This run uses the IHP SG13G2 PDK with a modified .lib file. The gates' delay, capacitance and power values were changed, so the results differ from those of the original IHP SG13G2. The other PDK files (.lef, .gds, wire RC) are unchanged.

===== src/rtl/result_serializer.sv =====
// Shows one captured FPU result on the 16-bit LED bus as three words:
// low half, high half, then the 5 exception flags (optionally looping).
module result_serializer #(
    parameter int unsigned HOLD_CYCLES = 1,
    parameter int unsigned LOOP        = 0
) (
    input  logic        clk,
    input  logic        rst,
    input  logic        in_valid,
    output logic        in_ready,
    input  logic [31:0] in_result,
    input  logic [4:0]  in_flags,
    output logic [15:0] led,
    output logic [1:0]  led_phase,
    output logic        busy,
    output logic        done
);

    typedef enum logic [1:0] {
        IDLE  = 2'd0,
        LOW   = 2'd1,
        HIGH  = 2'd2,
        FLAGS = 2'd3
    } state_t;

    localparam logic [15:0] HOLD_LAST = 16'(HOLD_CYCLES - 1);
    localparam bit          LOOP_EN   = (LOOP != 0);

    state_t      state, state_next;
    logic [15:0] hold_cnt;
    logic [31:0] res_q;
    logic [4:0]  flags_q;

    logic        hold_last;
    logic        transfer;
    logic [31:0] res_next;
    logic [4:0]  flags_next;
    logic [15:0] led_next;
    logic        done_next;

    assign hold_last = (hold_cnt == HOLD_LAST);
    assign transfer  = in_valid && in_ready;

    always_comb begin
        in_ready = 1'b0;
        if (state == IDLE)
            in_ready = 1'b1;
        else if (LOOP_EN && state == FLAGS && hold_last)
            in_ready = 1'b1;
    end

    always_comb begin
        state_next = state;
        done_next  = 1'b0;
        unique case (state)
            IDLE: begin
                if (transfer)
                    state_next = LOW;
            end
            LOW: begin
                if (hold_last)
                    state_next = HIGH;
            end
            HIGH: begin
                if (hold_last)
                    state_next = FLAGS;
            end
            FLAGS: begin
                if (hold_last) begin
                    if (LOOP_EN) begin
                        state_next = LOW;
                    end else begin
                        state_next = IDLE;
                        done_next  = 1'b1;
                    end
                end
            end
            default: state_next = IDLE;
        endcase
    end

    // led is registered from the next state so the low half appears on the
    // cycle right after the accepting edge, using the freshly captured data.
    always_comb begin
        res_next   = transfer ? in_result : res_q;
        flags_next = transfer ? in_flags  : flags_q;
        led_next   = led;
        unique case (state_next)
            LOW:     led_next = res_next[15:0];
            HIGH:    led_next = res_next[31:16];
            FLAGS:   led_next = {11'b0, flags_next};
            default: led_next = led;
        endcase
    end

    always_ff @(posedge clk) begin
        if (rst) begin
            state    <= IDLE;
            hold_cnt <= '0;
            res_q    <= '0;
            flags_q  <= '0;
            led      <= '0;
            done     <= 1'b0;
        end else begin
            state   <= state_next;
            res_q   <= res_next;
            flags_q <= flags_next;
            led     <= led_next;
            done    <= done_next;
            if (state_next != state || state_next == IDLE)
                hold_cnt <= '0;
            else
                hold_cnt <= hold_cnt + 16'd1;
        end
    end

    assign led_phase = state;
    assign busy      = (state != IDLE);

endmodule


===== config.mk =====
export PLATFORM = ihp-sg13g2
export DESIGN_NAME = result_serializer
export DESIGN_NICKNAME = d
export VERILOG_FILES = /design/src/rtl/result_serializer.sv
export SDC_FILE = /design/constraint.sdc
export NUM_CORES = 1
export LEC_CHECK = 0
export ABC_AREA = 1
export BUFFER_PORTS_ARGS = -buffer_cell sg13g2_buf_1
export CORE_MARGIN = 18
export CORE_UTILIZATION = 50
export DETAILED_ROUTE_END_ITERATION = 12
export LIB_FILES = /design/modified/sg13g2_stdcell_typ_1p20V_25C.lib
export PLACE_DENSITY = 0.76
export SLEW_MARGIN = 20
export SYNTH_ARGS = -nofsm -noshare
export SYNTH_HDL_FRONTEND = slang
export SYNTH_SLANG_ARGS = --single-unit

===== constraint.sdc =====
create_clock -name clk -period 1.32 [get_ports clk]
set_input_delay 0.066 -clock clk [delete_from_list [all_inputs] [get_ports clk]]
set_output_delay 0.066 -clock clk [all_outputs]
set_load 0.01 [all_outputs]

===== ihp-sg13g2_excerpts/config.mk =====
# From ihp-sg13g2/config.mk (excerpt)
# A value set with ?= is a default, which the design's own settings replace.
export DONT_USE_CELLS += \
sg13g2_lgcp_1 \
sg13g2_sighold \
sg13g2_slgcp_1 \
sg13g2_dfrbp_2
export IO_PLACER_V ?= Metal2
export IO_PLACER_H ?= Metal3
export MIN_ROUTING_LAYER    ?= Metal2
export MAX_ROUTING_LAYER    ?= Metal5

===== ihp-sg13g2_excerpts/tech.lef =====
# From ihp-sg13g2/lef/sg13g2_tech.lef (excerpt)
LAYER Metal1
  TYPE ROUTING ;
  DIRECTION HORIZONTAL ;
  PITCH 0.42 ;
  WIDTH 0.16 ;
END Metal1
LAYER Metal2
  TYPE ROUTING ;
  DIRECTION VERTICAL ;
  PITCH 0.48 ;
  WIDTH 0.20 ;
END Metal2
LAYER Metal3
  TYPE ROUTING ;
  DIRECTION HORIZONTAL ;
  PITCH 0.42 ;
  WIDTH 0.20 ;
END Metal3
LAYER Metal4
  TYPE ROUTING ;
  DIRECTION VERTICAL ;
  PITCH 0.48 ;
  WIDTH 0.20 ;
END Metal4
LAYER Metal5
  TYPE ROUTING ;
  DIRECTION HORIZONTAL ;
  PITCH 0.42 ;
  WIDTH 0.20 ;
END Metal5
# From ihp-sg13g2/lef/sg13g2_stdcell.lef (excerpt)
SITE CoreSite
  CLASS CORE ;
  SIZE 0.48 BY 3.78 ;
END CoreSite

===== ihp-sg13g2_excerpts/setRC.tcl =====
# From ihp-sg13g2/setRC.tcl (excerpt)
# kohm/um and pF/um, for estimates until the routed wires are extracted.
set_layer_rc -layer Metal2 -resistance 2.53519E-03 -capacitance 1.69121E-04
set_layer_rc -layer Metal3 -resistance 1.54329E-03 -capacitance 1.82832E-04
set_layer_rc -layer Metal4 -resistance 6.31424E-04 -capacitance 1.66454E-04
set_layer_rc -layer Metal5 -resistance 6.84051E-04 -capacitance 8.57431E-05
set_wire_rc -signal -resistance 2.07259E-03 -capacitance 1.73072E-04
set_wire_rc -clock -resistance 2.48603E-03 -capacitance 1.44812E-04

===== ihp-sg13g2_excerpts/modified/cells.lib =====
/* modified .lib: these are not the original PDK's values */
/* Excerpt of the modified library that the flow read. Cells: for some kinds of gate, the type with
   the most total area after synthesis of run 1. Some cells of the worst setup path after layout of
   run 1 are included. Delay tables are given for some arcs of that path, cut to the rows and
   columns near its slews and loads. The other tables are samples, cut to their first index points.
   Everything else is left out. */
/* /design/modified/sg13g2_stdcell_typ_1p20V_25C.lib (modified) */
library (sg13g2_stdcell_typ_1p20V_25C) {
  delay_model : table_lookup;
  capacitive_load_unit (1,pf);
  leakage_power_unit : "1pW";
  time_unit : "1ns";
  voltage_unit : "1V";
  input_threshold_pct_fall : 50;
  input_threshold_pct_rise : 50;
  nom_voltage : 1.2;
  output_threshold_pct_fall : 50;
  output_threshold_pct_rise : 50;
  slew_lower_threshold_pct_fall : 20;
  slew_lower_threshold_pct_rise : 20;
  slew_upper_threshold_pct_fall : 80;
  slew_upper_threshold_pct_rise : 80;
  power_lut_template (POWER_7x7ds1) {
    variable_1 : input_transition_time;
    variable_2 : total_output_net_capacitance;
  }
  lu_table_template (TIMING_DELAY_7x7ds1) {
    variable_1 : input_net_transition;
    variable_2 : total_output_net_capacitance;
  }
  power_lut_template (passive_POWER_7x1ds1) {
    variable_1 : input_transition_time;
  }
  cell (sg13g2_a21oi_1) {
    area : 9.072;
    cell_leakage_power : 68.6862;
    pin (Y) {
      direction : "output";
      function : "!((A1*A2)+B1)";
      timing () {
        related_pin : "A2";
        timing_sense : negative_unate;
        timing_type : combinational;
        cell_rise (TIMING_DELAY_7x7ds1) {
          index_1 ("0.0186, 0.0966");
          index_2 ("0.001, 0.0234");
          values ( \
            "0.0467037, 0.158483", \
            "0.0706558, 0.186691" \
          );
        }
      }
      internal_power () {
        related_pin : "B1";
        rise_power (POWER_7x7ds1) {
          index_1 ("0.0186, 0.0966");
          index_2 ("0.001, 0.0234, 0.039");
          values ( \
            "0.00268983, 0.00322651, 0.003177", \
            "0.00261853, 0.00292801, 0.00298562" \
          );
        }
      }
    }
    pin (A1) {
      direction : "input";
      capacitance : 0.00235086;
      rise_capacitance : 0.00232902;
      fall_capacitance : 0.0023727;
    }
    pin (A2) {
      direction : "input";
      capacitance : 0.0023786;
      rise_capacitance : 0.00241474;
      fall_capacitance : 0.00234246;
    }
    pin (B1) {
      direction : "input";
      capacitance : 0.00224507;
      rise_capacitance : 0.00230006;
      fall_capacitance : 0.00219008;
    }
  }
  cell (sg13g2_and2_1) {
    area : 9.072;
    cell_leakage_power : 68.805;
    pin (X) {
      direction : "output";
      function : "(A*B)";
      timing () {
        related_pin : "A";
        timing_sense : positive_unate;
        timing_type : combinational;
        cell_rise (TIMING_DELAY_7x7ds1) {
          index_1 ("0.0186, 0.0966, 0.174");
          index_2 ("0.001, 0.0234, 0.039");
          values ( \
            "0.0470712, 0.0959082, 0.126937", \
            "0.0699259, 0.119454, 0.150429", \
            "0.0849238, 0.135038, 0.166174" \
          );
        }
      }
    }
    pin (A) {
      direction : "input";
      capacitance : 0.00259341;
      rise_capacitance : 0.00259526;
      fall_capacitance : 0.00259155;
    }
    pin (B) {
      direction : "input";
      capacitance : 0.00258684;
      rise_capacitance : 0.00264129;
      fall_capacitance : 0.00253239;
    }
  }
  cell (sg13g2_buf_1) {
    area : 7.2576;
    cell_leakage_power : 56.2617;
    pin (X) {
      direction : "output";
      function : "A";
    }
    pin (A) {
      direction : "input";
      capacitance : 0.00239919;
      rise_capacitance : 0.00243029;
      fall_capacitance : 0.00236809;
    }
  }
  cell (sg13g2_buf_2) {
    area : 9.072;
    pin (X) {
      direction : "output";
      function : "A";
      timing () {
        related_pin : "A";
        timing_sense : positive_unate;
        timing_type : combinational;
        cell_rise (TIMING_DELAY_7x7ds1) {
          index_1 ("0.0186, 0.0966, 0.174");
          index_2 ("0.001, 0.0468, 0.078");
          values ( \
            "0.0414905, 0.0933895, 0.125776", \
            "0.0691962, 0.121895, 0.154246", \
            "0.0871224, 0.140917, 0.173318" \
          );
        }
      }
    }
    pin (A) {
      direction : "input";
      capacitance : 0.00277642;
      rise_capacitance : 0.00282278;
      fall_capacitance : 0.00273005;
    }
  }
  cell (sg13g2_dfrbpq_1) {
    area : 48.9888;
    cell_leakage_power : 387.992;
    pin (Q) {
      direction : "output";
      function : "IQ";
    }
    pin (CLK) {
      direction : "input";
      capacitance : 0.00218805;
      rise_capacitance : 0.00234579;
      fall_capacitance : 0.00200402;
      internal_power () {
        rise_power (passive_POWER_7x1ds1) {
          index_1 ("0.0186, 0.0966");
          values ( \
            "0.0104945, 0.0101275" \
          );
        }
      }
    }
    pin (D) {
      direction : "input";
      capacitance : 0.0011215;
      rise_capacitance : 0.00111353;
      fall_capacitance : 0.00112948;
    }
    pin (RESET_B) {
      direction : "input";
      capacitance : 0.00401846;
      rise_capacitance : 0.00402631;
      fall_capacitance : 0.00401192;
    }
    ff (IQ,IQN) {
      clear : "RESET_B'";
      clocked_on : "CLK";
      next_state : "D";
    }
  }
  cell (sg13g2_dfrbpq_2) {
    area : 50.8032;
    pin (Q) {
      direction : "output";
      function : "IQ";
      timing () {
        related_pin : "CLK";
        timing_sense : non_unate;
        timing_type : rising_edge;
        cell_fall (TIMING_DELAY_7x7ds1) {
          index_1 ("0.0186, 0.0966");
          index_2 ("0.001, 0.0468");
          values ( \
            "0.190147, 0.261253", \
            "0.232985, 0.304008" \
          );
        }
      }
    }
    pin (CLK) {
      direction : "input";
      capacitance : 0.00219546;
      rise_capacitance : 0.00235347;
      fall_capacitance : 0.00201111;
    }
    pin (D) {
      direction : "input";
      capacitance : 0.00112439;
      rise_capacitance : 0.00111653;
      fall_capacitance : 0.00113226;
    }
    pin (RESET_B) {
      direction : "input";
      capacitance : 0.00405327;
      rise_capacitance : 0.00406145;
      fall_capacitance : 0.00404645;
    }
    ff (IQ,IQN) {
      clear : "RESET_B'";
      clocked_on : "CLK";
      next_state : "D";
    }
  }
  cell (sg13g2_inv_1) {
    area : 5.4432;
    cell_leakage_power : 42.8422;
    pin (Y) {
      direction : "output";
      function : "!(A)";
    }
    pin (A) {
      direction : "input";
      capacitance : 0.00286745;
      rise_capacitance : 0.0029192;
      fall_capacitance : 0.00281571;
    }
  }
  cell (sg13g2_inv_2) {
    area : 7.2576;
    pin (Y) {
      direction : "output";
      function : "!(A)";
      timing () {
        related_pin : "A";
        timing_sense : negative_unate;
        timing_type : combinational;
        cell_rise (TIMING_DELAY_7x7ds1) {
          index_1 ("0.0186, 0.0966, 0.174");
          index_2 ("0.001, 0.0468");
          values ( \
            "0.0194912, 0.0918893", \
            "0.0366932, 0.13812", \
            "0.0450459, 0.174514" \
          );
        }
      }
    }
    pin (A) {
      direction : "input";
      capacitance : 0.00567488;
      rise_capacitance : 0.0057764;
      fall_capacitance : 0.00557335;
    }
  }
  cell (sg13g2_mux2_1) {
    area : 18.144;
    cell_leakage_power : 182.291;
    pin (X) {
      direction : "output";
      function : "(!S*A0)+(S*A1)";
      timing () {
        related_pin : "A0";
        timing_sense : positive_unate;
        timing_type : combinational;
        cell_rise (TIMING_DELAY_7x7ds1) {
          index_1 ("0.0186, 0.0966");
          index_2 ("0.001, 0.0234");
          values ( \
            "0.087094, 0.164946", \
            "0.126244, 0.204463" \
          );
        }
      }
    }
    pin (A0) {
      direction : "input";
      capacitance : 0.0030308;
      rise_capacitance : 0.00307708;
      fall_capacitance : 0.00298451;
    }
    pin (A1) {
      direction : "input";
      capacitance : 0.00314422;
      rise_capacitance : 0.00319032;
      fall_capacitance : 0.00309813;
    }
    pin (S) {
      direction : "input";
      capacitance : 0.00550484;
      rise_capacitance : 0.00555528;
      fall_capacitance : 0.00545439;
    }
  }
  cell (sg13g2_nand2b_1) {
    area : 9.072;
    cell_leakage_power : 106.753;
    pin (Y) {
      direction : "output";
      function : "!(!A_N*B)";
      timing () {
        related_pin : "B";
        timing_sense : negative_unate;
        timing_type : combinational;
        cell_fall (TIMING_DELAY_7x7ds1) {
          index_1 ("0.0186, 0.0966");
          index_2 ("0.001, 0.0234");
          values ( \
            "0.0389911, 0.136481", \
            "0.0630042, 0.173005" \
          );
        }
      }
    }
    pin (A_N) {
      direction : "input";
      capacitance : 0.00197312;
      rise_capacitance : 0.00199945;
      fall_capacitance : 0.00194679;
    }
    pin (B) {
      direction : "input";
      capacitance : 0.00266233;
      rise_capacitance : 0.00276646;
      fall_capacitance : 0.0025582;
    }
  }
  cell (sg13g2_nor2_1) {
    area : 7.2576;
    cell_leakage_power : 52.2418;
    pin (Y) {
      direction : "output";
      function : "!(A+B)";
      timing () {
        related_pin : "B";
        timing_sense : negative_unate;
        timing_type : combinational;
        cell_rise (TIMING_DELAY_7x7ds1) {
          index_1 ("0.0186, 0.0966");
          index_2 ("0.001, 0.0234");
          values ( \
            "0.028355, 0.134307", \
            "0.0466546, 0.16255" \
          );
        }
      }
      internal_power () {
        related_pin : "B";
        rise_power (POWER_7x7ds1) {
          index_1 ("0.0186, 0.0966");
          index_2 ("0.001, 0.0234");
          values ( \
            "0.00283408, 0.00336417", \
            "0.00272824, 0.0030428" \
          );
        }
      }
    }
    pin (A) {
      direction : "input";
      capacitance : 0.00237173;
      rise_capacitance : 0.0023495;
      fall_capacitance : 0.00239396;
    }
    pin (B) {
      direction : "input";
      capacitance : 0.00227687;
      rise_capacitance : 0.00233436;
      fall_capacitance : 0.00221937;
    }
  }
  cell (sg13g2_o21ai_1) {
    area : 9.072;
    cell_leakage_power : 81.0496;
    pin (Y) {
      direction : "output";
      function : "!((A1+A2)*B1)";
      timing () {
        related_pin : "A1";
        timing_sense : negative_unate;
        timing_type : combinational;
        cell_rise (TIMING_DELAY_7x7ds1) {
          index_1 ("0.0186, 0.0966");
          index_2 ("0.001, 0.0234, 0.039");
          values ( \
            "0.0695152, 0.232572, 0.344223", \
            "0.0991622, 0.266273, 0.378219" \
          );
        }
      }
    }
    pin (A1) {
      direction : "input";
      capacitance : 0.00313554;
      rise_capacitance : 0.00322169;
      fall_capacitance : 0.0030494;
    }
    pin (A2) {
      direction : "input";
      capacitance : 0.00310676;
      rise_capacitance : 0.00328061;
      fall_capacitance : 0.0029329;
    }
    pin (B1) {
      direction : "input";
      capacitance : 0.00298496;
      rise_capacitance : 0.00306865;
      fall_capacitance : 0.00290127;
    }
  }
  cell (sg13g2_tiehi) {
    area : 7.2576;
    cell_leakage_power : 30.1944;
    pin (L_HI) {
      direction : "output";
      function : "1";
    }
  }
}

The following results are with the modified .lib, not the original.
The excerpt's cells in the synthesized netlist of run 1:

Cells by type
* dfrbpq_1: number 72, total area 3527.2 um2
* nor2_1: number 80, total area 580.6 um2
* a21oi_1: number 44, total area 399.2 um2
* mux2_1: number 10, total area 181.4 um2
* o21ai_1: number 16, total area 145.2 um2
* and2_1: number 13, total area 117.9 um2
* buf_1: number 16, total area 116.1 um2
* inv_1: number 20, total area 108.9 um2
* nand2b_1: number 12, total area 108.9 um2
* buf_2: number 2, total area 18.1 um2
* inv_2: number 2, total area 14.5 um2
* tiehi: number 1, total area 7.3 um2
* other types (10): number 84, total area 823.7 um2
* all cells: number 372, total area 6149.0 um2

Worst setup path after layout of run 1, arc by arc:

Loads are pin plus wire capacitance. Wire resistance can move a delay away from a plain table lookup.

* path kind: reg-to-reg
* clock arrival at the launching flip-flop: 0.2390 ns

Arcs
* dfrbpq_2: pins CLK -> Q, edge in and out rise -> fall, wire delay to the input 0.0000 ns, slew at the input 0.0227 ns, load capacitance 0.0178 pF, cell delay 0.2183 ns, arrival at the output 0.4573 ns
* nor4_2: pins B -> Y, edge in and out fall -> rise, wire delay to the input 0.0002 ns, slew at the input 0.0456 ns, load capacitance 0.0052 pF, cell delay 0.1124 ns, arrival at the output 0.5699 ns
* nor2b_2: pins B_N -> Y, edge in and out rise -> rise, wire delay to the input 0.0001 ns, slew at the input 0.0866 ns, load capacitance 0.0060 pF, cell delay 0.1012 ns, arrival at the output 0.6712 ns
* nand2_2: pins B -> Y, edge in and out rise -> fall, wire delay to the input 0.0001 ns, slew at the input 0.0429 ns, load capacitance 0.0217 pF, cell delay 0.0904 ns, arrival at the output 0.7617 ns
* inv_2: pins A -> Y, edge in and out fall -> rise, wire delay to the input 0.0002 ns, slew at the input 0.0775 ns, load capacitance 0.0040 pF, cell delay 0.0386 ns, arrival at the output 0.8005 ns
* nor2_1: pins B -> Y, edge in and out rise -> fall, wire delay to the input 0.0000 ns, slew at the input 0.0291 ns, load capacitance 0.0114 pF, cell delay 0.0402 ns, arrival at the output 0.8408 ns
* nor2_1: pins B -> Y, edge in and out fall -> rise, wire delay to the input 0.0001 ns, slew at the input 0.0405 ns, load capacitance 0.0042 pF, cell delay 0.0488 ns, arrival at the output 0.8897 ns
* nand2b_1: pins B -> Y, edge in and out rise -> fall, wire delay to the input 0.0000 ns, slew at the input 0.0441 ns, load capacitance 0.0111 pF, cell delay 0.0924 ns, arrival at the output 0.9821 ns
* nor2_2: pins A -> Y, edge in and out fall -> rise, wire delay to the input 0.0001 ns, slew at the input 0.0790 ns, load capacitance 0.0240 pF, cell delay 0.1053 ns, arrival at the output 1.0875 ns
* buf_1: pins A -> X, edge in and out rise -> rise, wire delay to the input 0.0003 ns, slew at the input 0.0936 ns, load capacitance 0.0051 pF, cell delay 0.0694 ns, arrival at the output 1.1572 ns
* buf_2: pins A -> X, edge in and out rise -> rise, wire delay to the input 0.0001 ns, slew at the input 0.0242 ns, load capacitance 0.0214 pF, cell delay 0.0664 ns, arrival at the output 1.2237 ns
* nand2_1: pins A -> Y, edge in and out rise -> fall, wire delay to the input 0.0003 ns, slew at the input 0.0395 ns, load capacitance 0.0050 pF, cell delay 0.0553 ns, arrival at the output 1.2794 ns
* a21oi_1: pins A2 -> Y, edge in and out fall -> rise, wire delay to the input 0.0000 ns, slew at the input 0.0438 ns, load capacitance 0.0051 pF, cell delay 0.0753 ns, arrival at the output 1.3548 ns

* data arrival time: 1.3548 ns
* required time: 1.4154 ns
* path slack: 0.0606 ns

The following results are with the modified .lib, not the original.
==> results of run 1 <==
-- cell usage in the layout, fill, tap and decap left out, drive strengths merged --
master / Yosys / layout
nand2: 10 / 10
nand3: 4 / 4
dlygate4sd3: 0 / 1
nor2b: 35 / 35
mux2: 10 / 10
nor4: 7 / 7
and2: 13 / 13
nor2: 82 / 82
o21ai: 16 / 16
nand2b: 12 / 12
tiehi: 1 / 72
dfrbpq: 72 / 72
nor3: 25 / 25
a21oi: 44 / 44
buf: 18 / 126
inv: 23 / 23
-- sequential cells by signal, summed over array words and instances, names as in the netlist --
name and cells:
res_q 32, hold_cnt 16, led 16, flags_q 5
led_phase 2, done 1
-- routing by layer --
layer	vias up	share of wire, %
Metal1	1556	-
Metal2	1192	57
Metal3	61	39
Metal4	0	3.4
Metal5	-	0
-- metrics by stage --
step	util, %	hold slack (ns)	setup TNS [ns]
after global routing	64.6	0.00793	-0.241
after floorplan	-	0.208	0
final	64.6	0.0172	0
after global placement	59.6	0.242	0
after CTS	63.5	0.0144	0
after detailed placement	59.6	0.243	0
-- how the worst max path moves through the flow --
stage                         endpoint  slack (ns)  depth (start not counted)
after floorplan           hold_cnt[15]        0.15                          9
final                           led[3]        0.06                         12
after global routing      hold_cnt[14]       -0.04                         10
after CTS                       led[8]       0.007                         10
after detailed placement  hold_cnt[15]       0.009                          9
after global placement    hold_cnt[15]        0.07                          9
-- critical path: cells and delay by family (launching register included) --
kind                   cells  cell delay (ns)
AND/OR/NAND/NOR            8             0.65
flip-flops                 1             0.22
buffers and inverters      3             0.18
AO/OA/AOI/OAI              1             0.08
-- logic make-up after synthesis --
logic type / share of synthesized area, %
flip-flops: 57.4
multiplexers: 2.95
AO/OA/AOI/OAI: 8.85
other: 0.118
buffers and inverters: 4.37
AND/OR/NAND/NOR: 26.3
-- power by group --
part / internal, mW / switching, mW
Clock: 0.915 / 0.553
Combinational: 0.277 / 0.326
Sequential: 3.02 / 0.0452
Total: 4.21 / 0.925
-- area by class of cell --
class	instances	area (sq um)
clock buffer	25	450
fill	630	4290
inverter	23	138
multi-input combinational	258	2390
sequential	72	3530
tie	72	523
timing repair buffer	102	778
-- repair_timing --
item | CTS | global route
endpoints found under the hold margin | 4 | 0
hold buffers | 1 | 0
pin swaps | 1 | 6
gates resized for setup | 0 | 14
setup buffers | 2 | 8
endpoints found under the setup margin | 2 | 19
==> metrics.cfg, run 1 <==
[floorplanning]
chipWidth_um = 147
placementRows = 29
pin_count = 61
initial_core_util_pct = 50.8
floorplan.die.height_um = 147
core-area_sq_um = 12100
n_tap_cell = 0
fp.dieArea_sq_um = 21600

[global_route]
use_metal3_pct = 10.8
overflow = 0
grt_first_pass_wirelength_mm = 18.0
grt.total_usage_pct = 7.43
grt_pass1_vias = 2902
groute.layer.metal4.usage_pct = 0.0432
largest_net_degree_at_the_start_of_global_routing = 17
antenna_found_initial = 0
groute.layer.metal2.usage_pct = 20.1
grt-busiest-layer = Metal2

[timing]
worst_clock_skew_ns = 0.00430
fin_crit_ns = 1.26
final-hold-violation-count = 0
max_slew.worst_pin.slew_ns = 0.186
pins_over_slew_limit = 0
timing.final.crit_share_pct = 95.4
post-route-worst-setup-slack_ns = 0.0606
clock.fmax_mhz = 794
max-slew-margin-rel_pct = 92.6
pins_over_their_fanout_limit = 1
final-setup-viol-count = 0
rsz0062_at_grt = true

[min_path]
min_delay_worst_endpoint = res_q[24]
hold_path.class = in -> reg
hold_path_depth = 4
min_from = in_result[24]

[drt]
wl_metal2_mm = 6.47
route.detailed.vias_per_inst = 5.09
postRouteWirelength_mm = 11.3
detail_route.iter0.violations = 133
via_count = 2809
drt_pass1_iterations = 4
ant_nets = 0
drc = 0
post_dr_wirelength_cell_um = 20.5
routed-wl-metal4_um = 383
total_metal3_wirelength_after_detailed_routing_mm = 4.47

[placed_design]
placed_cells = 516
detailedPlace.worstSlack_ns = 0.00948
place.gp.congestion = 0.486
detailedPlacementHpwl_mm = 8.69
dpl_cell_area_sq_um = 7210
port-buffer-count = 60

[clock_network]
h_tree_level_count = 4
cts_tree = built
cts_inserted_buffers = 17
clock-sinks = 72
clkTransAtPathRegs_ns = 0.02
clock_path_buffers = 2
clock_latency_ns = 0.24
root_buffer = sg13g2_buf_4

[pwr]
worst_ir_drop_vdd_mv = 8.70
static-leakage-power_nw = 170
design_power_total_mw = 5.14
power.density_nw_per_um2 = 657

[synth]
ys_top_cells_by_count = sg13g2_nor2_1 (80), sg13g2_dfrbpq_1 (72), sg13g2_a21oi_1 (44), sg13g2_nor2b_1 (35), sg13g2_nor3_1 (22)
synth_top_area_cell = sg13g2_dfrbpq_1
yosysUniqueCellTypes = 22
yosys_most_used_dff = sg13g2_dfrbpq_1
yosysMostFrequentCell = sg13g2_nor2_1
syn-cell-area_sq_um = 6150
syn-instance-count = 372
synth.area.top_cells = sg13g2_dfrbpq_1 (57%), sg13g2_nor2_1 (9.4%), sg13g2_a21oi_1 (6.5%), sg13g2_nor2b_1 (5.2%), sg13g2_nor3_1 (3.2%)
synth_seq_cells = 72
yosys_warnings = 1
synth_area_per_cell_sq_um = 16.5
synth.yosys.seq_area_share_pct = 57.4
synth_top_cell_area_share_pct = 57.4

[setup_path]
ff2ff_path_depth = 12
regToRegSetupSlack_ns = 0.06
timing.critical_path.from_type = flop
slowest_stage = sg13g2_dfrbpq_2
setup.worst_path.end_class = flop
r2r_end = led[3]
worst_ep_required_time_ns = 1.42
critPathMaxFanout = 5
max_stage_delay_ns = 0.22
cp_cell_sequence = nor4_2 > nor2b_2 > nand2_2 > inv_2 > nor2_1 > nor2_1 > nand2b_1 > nor2_2 > buf_1 > buf_2 > nand2_1 > a21oi_1
worst-setup-path-type = reg -> reg
worst_path_most_repeated_cell = sg13g2_nor2_1
worstSetupStartpoint = hold_cnt[5]
r2r_start = hold_cnt[5]
crit_arrival_ns = 1.35

[finish]
area_growth_pct = 27.1
fin_nets = 586
drive_above_1_share_pct = 9.06
instances_no_fill = 552
final_antenna_diode_count = 0
fin_area_sq_um = 7820

[outcome]
run_status = finished with violations
violations = fanout limit

[job]
max-cap-violations = 0

(Power assumes the default switching activity.)
==> run 2, diff against run 1 <==
- CAP_MARGIN: default -> 0
- CTS_BUF_LIST: default -> sg13g2_buf_8
The following results are with the modified .lib, not the original.
==> run 2 against run 1 <==
Net effect:
- the run still ends with fanout limit unresolved
- count of clock-buffer cells in the layout down 8
- clock power about the same
- sequential share of layout area up 0.082 points
- die area unchanged
- core utilization down 0.15 points
- via count up 0.14%
- first-iteration DRC count up 15%
- hold slack better by 0.054 ns
- global-route usage about the same
- clock skew about the same
- highest routed layer unchanged
- register-to-register slack about the same
- critical path depth unchanged
==> metrics.cfg, run 2 (synthesis results as in run 1) <==
[setup_path]
critPathMaxFanout = 5  ; unchanged
r2r_start = hold_cnt[5]
worst_path_most_repeated_cell = sg13g2_nor2_1
worstSetupStartpoint = hold_cnt[5]
slowest_stage = sg13g2_dfrbpq_2
timing.critical_path.from_type = flop
cp_cell_sequence = nor4_1 > nor2b_2 > nand2_2 > inv_1 > nor2_1 > nor2_1 > nand2b_1 > nor2_2 > buf_1 > buf_2 > nand2_1 > a21oi_1
max_stage_delay_ns = 0.22  ; about the same
worst-setup-path-type = reg -> reg
crit_arrival_ns = 1.29  ; -0.06 ns
worst_ep_required_time_ns = 1.34  ; -0.08 ns
setup.worst_path.end_class = flop

[finish]
largest_register_ffs = 32  ; unchanged
registers_with_the_highest_flip_flop_counts = res_q: 32 flops, hold_cnt: 16 flops, led: 16 flops
most_frequent_standard_cell_in_the_layout_excluding_fill_and_tap_cells = sg13g2_buf_1
final_cell_mix = sg13g2_buf_1 (95), sg13g2_nor2_1 (78), sg13g2_tiehi (72)
instances_no_fill = 553  ; +0.18%
top_register = res_q
area_growth_pct = 26.8
fillCellCount = 634  ; +0.63%
final_antenna_diode_count = 0  ; unchanged
drive_above_1_share_pct = 8.68  ; -0.38 points
fin_nets = 587  ; +0.17%

[drt]
drt_pass1_iterations = 4  ; unchanged
route.detailed.vias_per_inst = 5.09  ; about the same
detail_route.iter0.violations = 153  ; +15%
via_count = 2813  ; +0.14%
post_dr_wirelength_cell_um = 20.4  ; -0.64%
total_metal3_wirelength_after_detailed_routing_mm = 4.52  ; +1.1%
postRouteWirelength_mm = 11.3  ; -0.46%
routed-wl-metal4_um = 256  ; -33%
drc = 0  ; unchanged
wl_metal2_mm = 6.50  ; +0.37%
ant_nets = 0  ; unchanged

[timing]
rsz0062_at_grt = true
fin_crit_ns = 1.27  ; +0.0115 ns
timing.final.crit_share_pct = 96.3  ; +0.87 points
hold_ws_ns = 0.0715  ; +0.0543 ns
max-slew-margin-rel_pct = 93.4  ; +0.76 points
clock.fmax_mhz = 787  ; -0.90%
timing.setup.tns_ns = 0  ; unchanged
max_slew.worst_pin.slew_ns = 0.167  ; -0.0191 ns
pins_over_their_fanout_limit = 1  ; unchanged
worst_clock_skew_ns = 0.00389  ; -0.000418 ns
final-hold-violation-count = 0  ; unchanged
final-setup-viol-count = 0  ; unchanged
pins_over_slew_limit = 0  ; unchanged
post-route-worst-setup-slack_ns = 0.0491  ; -0.0115 ns

[floorplanning]
placementRows = 29  ; unchanged
fp.dieArea_sq_um = 21600  ; unchanged
core-area_sq_um = 12100  ; unchanged
initial_core_util_pct = 50.8  ; unchanged
chipWidth_um = 147  ; unchanged
floorplan.die.height_um = 147  ; unchanged
n_tap_cell = 0  ; unchanged
pin_count = 61  ; unchanged

[clock_network]
clock_path_buffers = 2  ; unchanged
cts_inserted_buffers = 17  ; unchanged
cts_tree = built
clkTransAtPathRegs_ns = 0.02  ; about the same
clock_latency_ns = 0.16  ; -0.08 ns
cts_hold_repair.buffers = 0  ; -1
clock-sinks = 72  ; unchanged
h_tree_level_count = 4  ; unchanged
root_buffer = sg13g2_buf_8

[global_route]
grt_pass1_vias = 2889  ; -0.45%
overflow = 0  ; unchanged
antenna_found_initial = 0  ; unchanged
grt_first_pass_wirelength_mm = 17.9  ; -0.56%
largest_net_degree_at_the_start_of_global_routing = 17  ; unchanged
grt.total_usage_pct = 7.40  ; -0.037 points

[pwr]
worst_ir_drop_vdd_mv = 8.37  ; -3.8%
p_int_mw = 4.21  ; about the same
static-leakage-power_nw = 170  ; about the same
power.share.combinational_pct = 11.8  ; about the same
power.density_nw_per_um2 = 659  ; +0.28%
net-switching-power_mw = 0.928  ; +0.39%
design_power_total_mw = 5.14  ; about the same
share_clk_of_total_power_pct = 28.5  ; about the same
switching_share_pct = 18.1  ; +0.062 points
power.share.sequential_pct = 59.7  ; about the same

[min_path]
min_from = rst
hold_path.class = in -> reg

[placed_design]
detailedPlacementHpwl_mm = 8.69  ; unchanged
detailedPlace.worstSlack_ns = 0.00948  ; unchanged
placed_cells = 516  ; unchanged
place.gp.congestion = 0.486  ; unchanged
port-buffer-count = 60  ; unchanged

[outcome]
violations = fanout limit
run_status = finished with violations

[job]
max-cap-violations = 0  ; unchanged

## run 2: cell types whose count changed in the layout (fill, tap and decap cells not counted), sizes merged
| cell | before | now |
|---|---|---|
| buf | 126 | 120 |
| dlygate4sd3 | 1 | 0 |
| inv | 23 | 31 |
## run 2: layer usage
metal	vias to the layer above	part of all wire [%]	global-route usage (%)
Metal5	-	0	0
Metal4	0	2.3	0.0432
Metal3	54	40	11.0
Metal2	1204	58	19.6
Metal1	1555	-	-
## run 2: what timing repair did
action,4_1_cts,5_1_grt
resized for setup,0,13
setup buffers,2,10
endpoints found under the setup margin,2,19
pin swaps,1,6
## run 2: worst paths after layout
path	slack [ns]	cells past startpoint	endpoint
max reg2reg	0.05	12	led[3]
min reg2reg	0.29	1	hold_cnt[0]
max	0.05	12	led[3]
min	0.07	2	res_q[4]
## run 2: through the flow
step                util (%)  instance area [sq um]
floorplan                  -                   6660
global placement        59.6                   7210
detailed placement      59.6                   7210
CTS                     63.3                   7670
global route            64.4                   7800
finish                  64.4                   7800
## run 2: final cells by class
type | instances | area (sq um) | share of cell area (%)
flip-flops and latches | 72 | 3530 | 45.3
multi-input cells | 258 | 2380 | 30.5
repair buffers | 103 | 787 | 10.1
tie cells | 72 | 523 | 6.70
clock buffers | 17 | 401 | 5.14
inverters | 23 | 136 | 1.74
clock inverters | 8 | 43.5 | 0.558
## run 2: critical path: cells and delay by family (launching register included)
kind	cells	cell delay, ns
compound gates	1	0.07
buf+inv	3	0.17
flops	1	0.22
simple gates	8	0.66
## run 2: power by group through the flow
stage	Sequential (mW)	Clock (mW)	Combinational [mW]
floorplan	3.09	0	0.369
global placement	3.08	0	0.575
detailed placement	3.08	0	0.586
CTS	3.07	1.49	0.594
global route	3.08	1.58	0.688
finish	3.07	1.46	0.609
